--- config.mk ---
export PLATFORM = ihp-sg13g2
export DESIGN_NAME = mmio_pwm_responder
export DESIGN_NICKNAME = d
export VERILOG_FILES = /design/src/rtl/mmio_pkg.sv /design/src/rtl/pwm_channel.sv /design/src/rtl/mmio_pwm_responder.sv
export SDC_FILE = /design/constraint.sdc
export NUM_CORES = 1
export LEC_CHECK = 0
export BUFFER_PORTS_ARGS = -buffer_cell sg13g2_buf_1
export CAP_MARGIN = 20
export CELL_PAD_IN_SITES_DETAIL_PLACEMENT = 0
export CELL_PAD_IN_SITES_GLOBAL_PLACEMENT = 1
export CORE_MARGIN = 18
export CORE_UTILIZATION = 45
export CTS_CLUSTER_DIAMETER = 100
export DETAILED_ROUTE_END_ITERATION = 16
export GPL_TIMING_DRIVEN = 0
export HOLD_SLACK_MARGIN = 0.1
export PLACE_DENSITY_LB_ADDON = 0.08
export SYNTH_ARGS = -nofsm -noshare
export SYNTH_HDL_FRONTEND = slang
export SYNTH_SLANG_ARGS = --single-unit
--- constraint.sdc ---
create_clock -name clock -period 3.9 [get_ports clock]
set_input_delay 0 -clock clock [delete_from_list [all_inputs] [get_ports clock]]
set_output_delay 0 -clock clock [all_outputs]
set_load 0.03 [all_outputs]
--- src/rtl/mmio_pkg.sv ---
// Shared decode constants for the MMIO PWM responder: address regions
// (addr[13:12]) and register offsets (addr[3:0]).
package mmio_pkg;

    typedef enum logic [1:0] {
        REG_NONE = 2'b00,
        REG_WR   = 2'b01,
        REG_RD   = 2'b10,
        REG_BAD  = 2'b11
    } region_e;

    localparam logic [3:0] OFF_EN    = 4'd6;
    localparam logic [3:0] OFF_FRAME = 4'd7;
    localparam logic [3:0] OFF_PHASE = 4'd8;
    localparam logic [3:0] OFF_FCLR  = 4'd15;

endpackage

--- src/rtl/pwm_channel.sv ---
// One PWM channel: shadow/active width pair swapped at the frame wrap and a
// registered compare against the shared phase counter.
module pwm_channel #(
    parameter int CNT_W = 20
) (
    input  logic             clock,
    input  logic             reset,
    input  logic [CNT_W-1:0] cnt,
    input  logic             wrap,
    input  logic             we,
    input  logic [CNT_W-1:0] wdata,
    input  logic             enable,
    output logic [CNT_W-1:0] active_width,
    output logic             pwm
);

    logic [CNT_W-1:0] shadow_width;

    always_ff @(posedge clock or negedge reset) begin
        if (!reset) begin
            shadow_width <= '0;
            active_width <= '0;
            pwm          <= 1'b0;
        end else begin
            if (we)
                shadow_width <= wdata;
            // A store landing on the wrap cycle must not be lost behind the stale shadow.
            if (wrap)
                active_width <= we ? wdata : shadow_width;
            pwm <= enable && (cnt < active_width);
        end
    end

endmodule

--- src/rtl/mmio_pwm_responder.sv ---
// MMIO responder driving frame-synchronised PWM on the JA pins.
// Optional load path enabled by defining PWM_READBACK_EN; otherwise rdata is 0.
module mmio_pwm_responder
    import mmio_pkg::*;
#(
    parameter int NUM_CH = 6,
    parameter int PERIOD = 1000000,
    parameter int CNT_W  = 20
) (
    input  logic              clock,
    input  logic              reset,
    input  logic              io_sel,
    input  logic              wr,
    input  logic [31:0]       addr,
    input  logic [31:0]       wdata,
    output logic [31:0]       rdata,
    output logic [NUM_CH-1:0] JA
);

    region_e                         region;
    logic [3:0]                      off;
    logic                            wr_stb;
    logic                            wrap;
    logic [CNT_W-1:0]                cnt;
    logic [31:0]                     frame_cnt;
    logic [NUM_CH-1:0]               en_mask;
    logic [NUM_CH-1:0][CNT_W-1:0]    act_w;

    assign region = region_e'(addr[13:12]);
    assign off    = addr[3:0];
    assign wr_stb = io_sel && wr && (region == REG_WR);
    assign wrap   = (cnt == CNT_W'(PERIOD - 1));

    always_ff @(posedge clock or negedge reset) begin
        if (!reset) begin
            cnt       <= '0;
            frame_cnt <= '0;
            en_mask   <= '0;
        end else begin
            cnt <= wrap ? '0 : cnt + CNT_W'(1);
            // An explicit clear outranks the wrap increment.
            if (wr_stb && off == OFF_FCLR)
                frame_cnt <= '0;
            else if (wrap)
                frame_cnt <= frame_cnt + 32'd1;
            if (wr_stb && off == OFF_EN)
                en_mask <= wdata[NUM_CH-1:0];
        end
    end

    for (genvar i = 0; i < NUM_CH; i++) begin : g_ch
        pwm_channel #(.CNT_W(CNT_W)) u_ch (
            .clock        (clock),
            .reset        (reset),
            .cnt          (cnt),
            .wrap         (wrap),
            .we           (wr_stb && off == 4'(i)),
            .wdata        (wdata[CNT_W-1:0]),
            .enable       (en_mask[i]),
            .active_width (act_w[i]),
            .pwm          (JA[i])
        );
    end

`ifdef PWM_READBACK_EN
    logic rd_stb;
    logic unused_bits;

    assign rd_stb      = io_sel && !wr && (region == REG_RD);
    assign unused_bits = ^{addr[31:14], addr[11:4], wdata[31:CNT_W]};

    always_comb begin
        rdata = '0;
        if (rd_stb) begin
            for (int i = 0; i < NUM_CH; i++)
                if (off == 4'(i))
                    rdata = 32'(act_w[i]);
            case (off)
                OFF_EN:    rdata = 32'(en_mask);
                OFF_FRAME: rdata = frame_cnt;
                OFF_PHASE: rdata = 32'(cnt);
                default:   ;
            endcase
        end
    end
`else
    logic unused_bits;

    assign rdata       = '0;
    assign unused_bits = ^{addr[31:14], addr[11:4], wdata[31:CNT_W], frame_cnt, act_w};
`endif

endmodule

==> results of run 1 <==
==> metal layers <==
metal	track usage, %	vias to the layer above	wire length [um]	part of all wire (%)
Metal5	0	-	2	0.0040
Metal4	0.192	2	960	1.9
Metal3	16.8	109	24600	50
Metal2	20.9	4021	23800	48
Metal1	-	4398	-	-
==> how the worst min path moves through the flow <==
| stage | startpoint | to | slack [ns] | cells after the start |
|---|---|---|---|---|
| floorplan | reset | cnt[0] | 0.1 | 0 |
| global placement | en_mask[1] | g_ch[1].u_ch.pwm | 0.29 | 1 |
| detailed placement | en_mask[1] | g_ch[1].u_ch.pwm | 0.28 | 1 |
| CTS | addr[2] | g_ch[1].u_ch.shadow_width[19] | 0.14 | 5 |
| global route | addr[2] | g_ch[1].u_ch.shadow_width[0] | 0.18 | 5 |
| finish | addr[2] | g_ch[1].u_ch.shadow_width[0] | 0.17 | 5 |
==> Yosys cell counts, drive strengths merged <==
cell type	n
nand2b	74
nor4	10
inv	53
a22oi	19
or4	3
nor2b	52
buf	101
tielo	1
mux2	248
xnor2	23
or3	2
and2	5
a21o	8
nand3b	3
nor2	38
nand4	16
xor2	8
nand2	27
o21ai	52
dfrbpq	272
and4	3
and3	1
a221oi	19
or2	2
a21oi	22
nor3	16
nand3	19
==> metrics by stage <==
step                utilization, %  setup TNS (ns)  hold WS (ns)  cell area, sq um
floorplan                        -               0        0.0970             23700
global placement              46.2         -742.14         0.286             23900
detailed placement            47.5               0         0.284             24600
CTS                           52.0               0         0.144             26900
global route                  52.0               0         0.175             26900
finish                        52.0               0         0.166             26900
==> power by group through the flow <==
stage / registers [mW] / clock network, mW / logic, mW
2_1_floorplan: 3.96 / 0 / 0.0954
3_3_place_gp: 4.04 / 0 / 0.159
3_5_place_dp: 3.96 / 0 / 0.174
4_1_cts: 3.93 / 2.51 / 0.188
5_1_grt: 3.93 / 2.61 / 0.208
6_report: 3.93 / 2.50 / 0.187
==> registers in the layout, indices dropped and copies added (netlist names) <==
name,flops
g_ch.u_ch.active_width,120
en_mask,6
cnt,20
g_ch.u_ch.shadow_width,120
g_ch.u_ch.pwm,6
==> cells by family after synthesis <==
family          synth area share (%)
xor+xnor                        1.92
mux                             19.2
compound gates                  5.35
flops                           56.8
buf+inv                         6.18
other cells                   0.0309
simple gates                    10.5
==> timing repair <==
action	CTS	global route
hold buffers	20	0
endpoints found under the setup margin	0	0
endpoints found under the hold margin	193	0
==> final cells by class <==
| type | count | area (sq um) |
|---|---|---|
| tie | 32 | 232 |
| fill | 2710 | 24800 |
| inverter | 53 | 292 |
| timing repair buffer | 141 | 1200 |
| multi-input combinational | 670 | 8670 |
| sequential | 272 | 13300 |
| clock buffer | 49 | 2030 |
| buffer | 101 | 1160 |
==> cell usage in the layout (no fill, tap or decap), types with 27 or more instances in the layout <==
cell / Yosys / routed
dfrbpq_1: 272 / 272
mux2_1: 248 / 248
tielo: 1 / 32
o21ai_1: 52 / 52
nand2b_1: 74 / 74
inv_1: 51 / 51
buf_1: 58 / 179
nand2_1: 27 / 27
nor2_1: 37 / 37
nor2b_1: 51 / 51
buf_16: 2 / 42
==> critical path: stages (launching register included) <==
cell and delay (ns):
dfrbpq_1 0.21, buf_16 0.09, buf_1 0.16, nand3_1 0.27, nor4_2 0.36, and2_1 0.18
buf_8 0.11, buf_16 0.08, buf_1 0.26, buf_8 0.16, buf_1 0.33, mux2_1 0.24
==> metrics.csv, run 1 <==
metric,value,unit
pwr dens,246,nW/um^2
"Avg Cell Area, Syn",21.4,sq um
worst slew pin tran,0.498,ns
Starting Density,45.4,%
GPL Wtd Cong,0.452,
CTS tree,done,
# resized after CTS,0,
clock tree buffer depth,3,
Syn Inst Count,1097,
R2R setup slack,1.32,ns
Post-CTS Setup Bufs,0,
Synth Warn #,1,
Max VDD drop,3.20,mV
GRT overflow,0,
n_diodes,0,
Core ar.,51700,sq um
sequential cell area fraction in the yosys report,56.8,%
cell area after synthesis,23500,sq um
Die Width,264,um
1st-pass router iterations,4,
PortBufs,29,
Setup Crit Path Kind,reg -> reg,
outcome,"finished, final reports clean",
Reg power frac,59.4,%
switching power,974,uW
reg2reg start,cnt[2],
Hold Path Class,in -> reg,
Final HPWL DP,37.9,mm
critical path endpoint category,flop,
CP Data Required Time,4.08,ns
cell accounting for the most synthesized area,dfrbpq_1,
Seq cells post-synth,272,
via/cell ratio,6.47,
pre-CTS WS,1.28,ns
number of global-route vias before repair,9378,
pin count of the biggest net entering global routing,9,
FF-to-FF path depth,11,
Tapcells,0,
Setup crit start kind,flop,
die area,69900,sq um
max-fanout violation count,0,
Skew-Pair Late Insertion Delay,0.31,ns
fin crit period,2.58,ns
Final Hold Fails,0,
Sw Ratio,14.7,%
GR Util All Layers,9.37,%
top post-synthesis cells by area,"dfrbpq_1, mux2_1, nand2b_1",
top cell type's share of synthesized area,56.8,%
Crit Reg-Reg Endpoint,g_ch[2].u_ch.active_width[0],
fin crit share,66.1,%
critical path endpoint,g_ch[2].u_ch.active_width[0],
Final Non-Filler Cells,1318,
Final WS setup,1.32,ns
internal power,5.64,mW
Residual DRC,0,
Clock Power Share,37.8,%
Slew HR,80.1,%
total power,6.62,mW
DRT Wirelength,49.4,mm
num rows,60,
antenna violations before repair,0,
H-tree depth,3,
synthesis-to-layout area growth,14.7,%
vias,8530,
"Arr. time, crit path",2.76,ns
Die Y,264,um
DR WL/cell,37.5,um
Comb pwr share,2.8,%
first-pass GRT wire length,72.5,mm
Final nets,1382,
share of cells above drive strength 1,7.44,%
TritonCTS buffer count,43,
Leak,1750,nW
library cells used by synthesis,36,
"CTS clk-pin slew, worst paths",0.02,ns
clk root buf,buf_8,
Max Fanout on Critical Path,8,
Antenna Nets Post-Route,0,
CP Launch Point,cnt[2],
max frequency,388,MHz
Boundary Pins,106,
RSZ-0062 raised after global routing,false,
DR iter-0 viols,409,
placed insts,1249,
Setup-failing EPs final,0,
Clock Skews,0.0104,ns
# clock sinks,272,
max cap viols,0,
Slew Limit Fails,0,
Power figures use the tool's default switching activity.
==> run 2: changes to the inputs <==
- clock period: 3.9 -> 2.1 ns (I/O delays scaled with it)
==> metrics.csv, run 2 (same netlist as run 1, synthesis figures left out) <==
metric,value,unit,change
"Arr. time, crit path",2.15,ns,-0.61 ns
WL Metal2,23.7,mm,-0.49%
Leak,1740,nW,-0.23%
Boundary Pins,106,,unchanged
Final Non-Filler Cells,1324,,+0.46%
Hold Path Class,in -> reg,,
Setup Crit Path Kind,reg -> reg,,
Antenna Nets Post-Route,0,,unchanged
DRT Wirelength,49.5,mm,+0.24%
Skew-Pair Late Insertion Delay,0.31,ns,about the same
hold path depth,5,,unchanged
"commonest non-fill, non-tap cell in the layout",dfrbpq_1,,
reg2reg start,cnt[0],,
max-fanout violation count,0,,unchanged
number of global-route vias before repair,9393,,+0.16%
PortBufs,29,,unchanged
vias,8518,,-0.14%
switching power,1.80,mW,+85%
"commonest non-fill, non-tap cells in the layout","dfrbpq_1, mux2_1, buf_1",,
die area,69900,sq um,unchanged
slowest CP cell,nor4_2,,
cell with the most instances on the worst path,buf_8,,
synthesis-to-layout area growth,15.1,%,
max frequency,510,MHz,+31%
Clock Skews,0.00847,ns,-0.00189 ns
Reg power frac,59.4,%,about the same
pre-CTS WS,-0.518,ns,-1.80 ns
DR iter-0 viols,409,,unchanged
Die Width,264,um,unchanged
max cap viols,0,,unchanged
critical path endpoint category,flop,,
outcome,"finished, final reports clean",,
Clock Power Share,37.8,%,about the same
CP Data Required Time,2.29,ns,-1.79 ns
Slew Limit Fails,0,,unchanged
internal power,10.5,mW,+86%
Die Y,264,um,unchanged
Residual DRC,0,,unchanged
Comb pwr share,2.8,%,about the same
Setup-failing EPs final,0,,unchanged
first-pass GRT wire length,72.5,mm,about the same
1st-pass router iterations,4,,unchanged
GRT overflow,0,,unchanged
biggest regs,"g_ch.u_ch.active_width: 120 flops, g_ch.u_ch.shadow_width: 120 flops, cnt: 20 flops",,
DP Area,24600,sq um,unchanged
Final HPWL DP,37.9,mm,unchanged
Final nets,1388,,+0.43%
via/cell ratio,6.43,,-0.59%
pin count of the biggest net entering global routing,9,,unchanged
worst path bufs/invs,8,,+1
fin crit share,93.4,%,+27 points
Max Fanout on Critical Path,8,,unchanged
FF-to-FF path depth,12,,+1
# clock sinks,272,,unchanged
R2R setup slack,0.14,ns,-1.18 ns
TritonCTS buffer count,43,,unchanged
CTS tree,done,,
Crit Reg-Reg Endpoint,g_ch[4].u_ch.active_width[15],,
GR Util All Layers,9.38,%,+0.011 points
Setup crit start kind,flop,,
worst slew pin tran,0.485,ns,-0.0130 ns
num rows,60,,unchanged
pwr dens,455,nW/um^2,+85%
Slew HR,80.7,%,+0.52 points
clk root buf,buf_8,,
Final Hold Fails,0,,unchanged
"CTS clk-pin slew, worst paths",0.03,ns,about the same
placed insts,1249,,unchanged
fin crit period,1.96,ns,-0.615 ns
Starting Density,45.4,%,unchanged
GPL Wtd Cong,0.452,,unchanged
CP Depth,12,,+1
Core ar.,51700,sq um,unchanged
cell family with most CP delay,buffers and inverters,,
Max VDD drop,5.92,mV,+85%
n_diodes,0,,unchanged
Setup TNS,0,ns,unchanged
Final WS setup,0.138,ns,-1.18 ns
Sw Ratio,14.7,%,-0.045 points
share of cells above drive strength 1,8.31,%,+0.87 points
DR WL Metal4,1.14,mm,+19%
fin area,27000,sq um,+0.32%
antenna violations before repair,0,,unchanged
clock tree buffer depth,3,,unchanged
min-delay src,addr[2],,
WL Metal3,24.6,mm,+0.19%
worst path cell trace,"buf_8, buf_1, nand3_1, buf_4, nor4_2, and2_1, buf_8, buf_16, buf_2, buf_8, buf_2, mux2_1",,
slowest cell delay on critical path,0.19,ns,-0.17 ns
RSZ-0062 raised after global routing,false,,
Tapcells,0,,unchanged
DR WL/cell,37.4,um,-0.21%
H-tree depth,3,,unchanged
Hold EP,g_ch[1].u_ch.shadow_width[19],,
run 2: cell count changes in the layout (fill, tap and decap cells not counted):
cell   change
buf_2      +7
buf_4      +4
inv_1      -1
buf_1      -5
inv_2      +1
run 2: tightest hold or removal path: stages:
cell     delay (ns)
buf_1          0.07
nor2b_2        0.06
nand2_1        0.05
buf_2          0.11
mux2_1         0.11
run 2: power groups by stage:
stage | Combinational, mW | Clock [mW] | Sequential, mW
final | 0.347 | 4.64 | 7.30
after global routing | 0.386 | 4.85 | 7.31
after floorplan | 0.177 | 0 | 7.35
after detailed placement | 0.324 | 0 | 7.36
after global placement | 0.295 | 0 | 7.49
after CTS | 0.348 | 4.66 | 7.30
run 2: worst max path at each step:
stage	startpoint	end	slack, ns
CTS	cnt[8]	g_ch[4].u_ch.active_width[12]	0.03
detailed placement	cnt[2]	g_ch[4].u_ch.active_width[2]	-0.52
floorplan	cnt[10]	g_ch[3].u_ch.active_width[14]	0.77
global placement	reset	g_ch[3].u_ch.shadow_width[16]	-4.68
finish	cnt[0]	g_ch[4].u_ch.active_width[15]	0.14
global route	cnt[0]	g_ch[4].u_ch.active_width[12]	0.004
run 2: area by class of cell:
cell class,instances,area [sq um]
fillers,2707,24700
multi-input cells,670,8670
plain buffers,101,1160
tie cells,32,232
repair buffers,147,1290
clock buffers,49,2030
flip-flops and latches,272,13300
inverters,53,294
run 2: timing repair:
action	4_1_cts	5_1_grt
gates cloned	0	0
endpoints found under the setup margin	84	44
resized for setup	8	4
hold endpoints to repair	193	0
setup buffers	3	3
hold buffers	20	0
pin swaps	2	2
run 2: layer usage:
layer / share of wire [%] / track usage, % / up-vias
Metal3: 50 / 16.8 / 106
Metal4: 2.3 / 0.192 / 2
Metal1: - / - / 4406
Metal2: 48 / 20.9 / 4004
Metal5: 0.020 / 0 / -
run 2: through the flow:
stage	hold slack, ns	power (mW)	utilization [%]
floorplan	0.0970	7.53	-
global placement	0.286	7.79	46.2
detailed placement	0.284	7.68	47.5
CTS	0.144	12.3	52.1
global route	0.175	12.5	52.2
finish	0.159	12.3	52.2
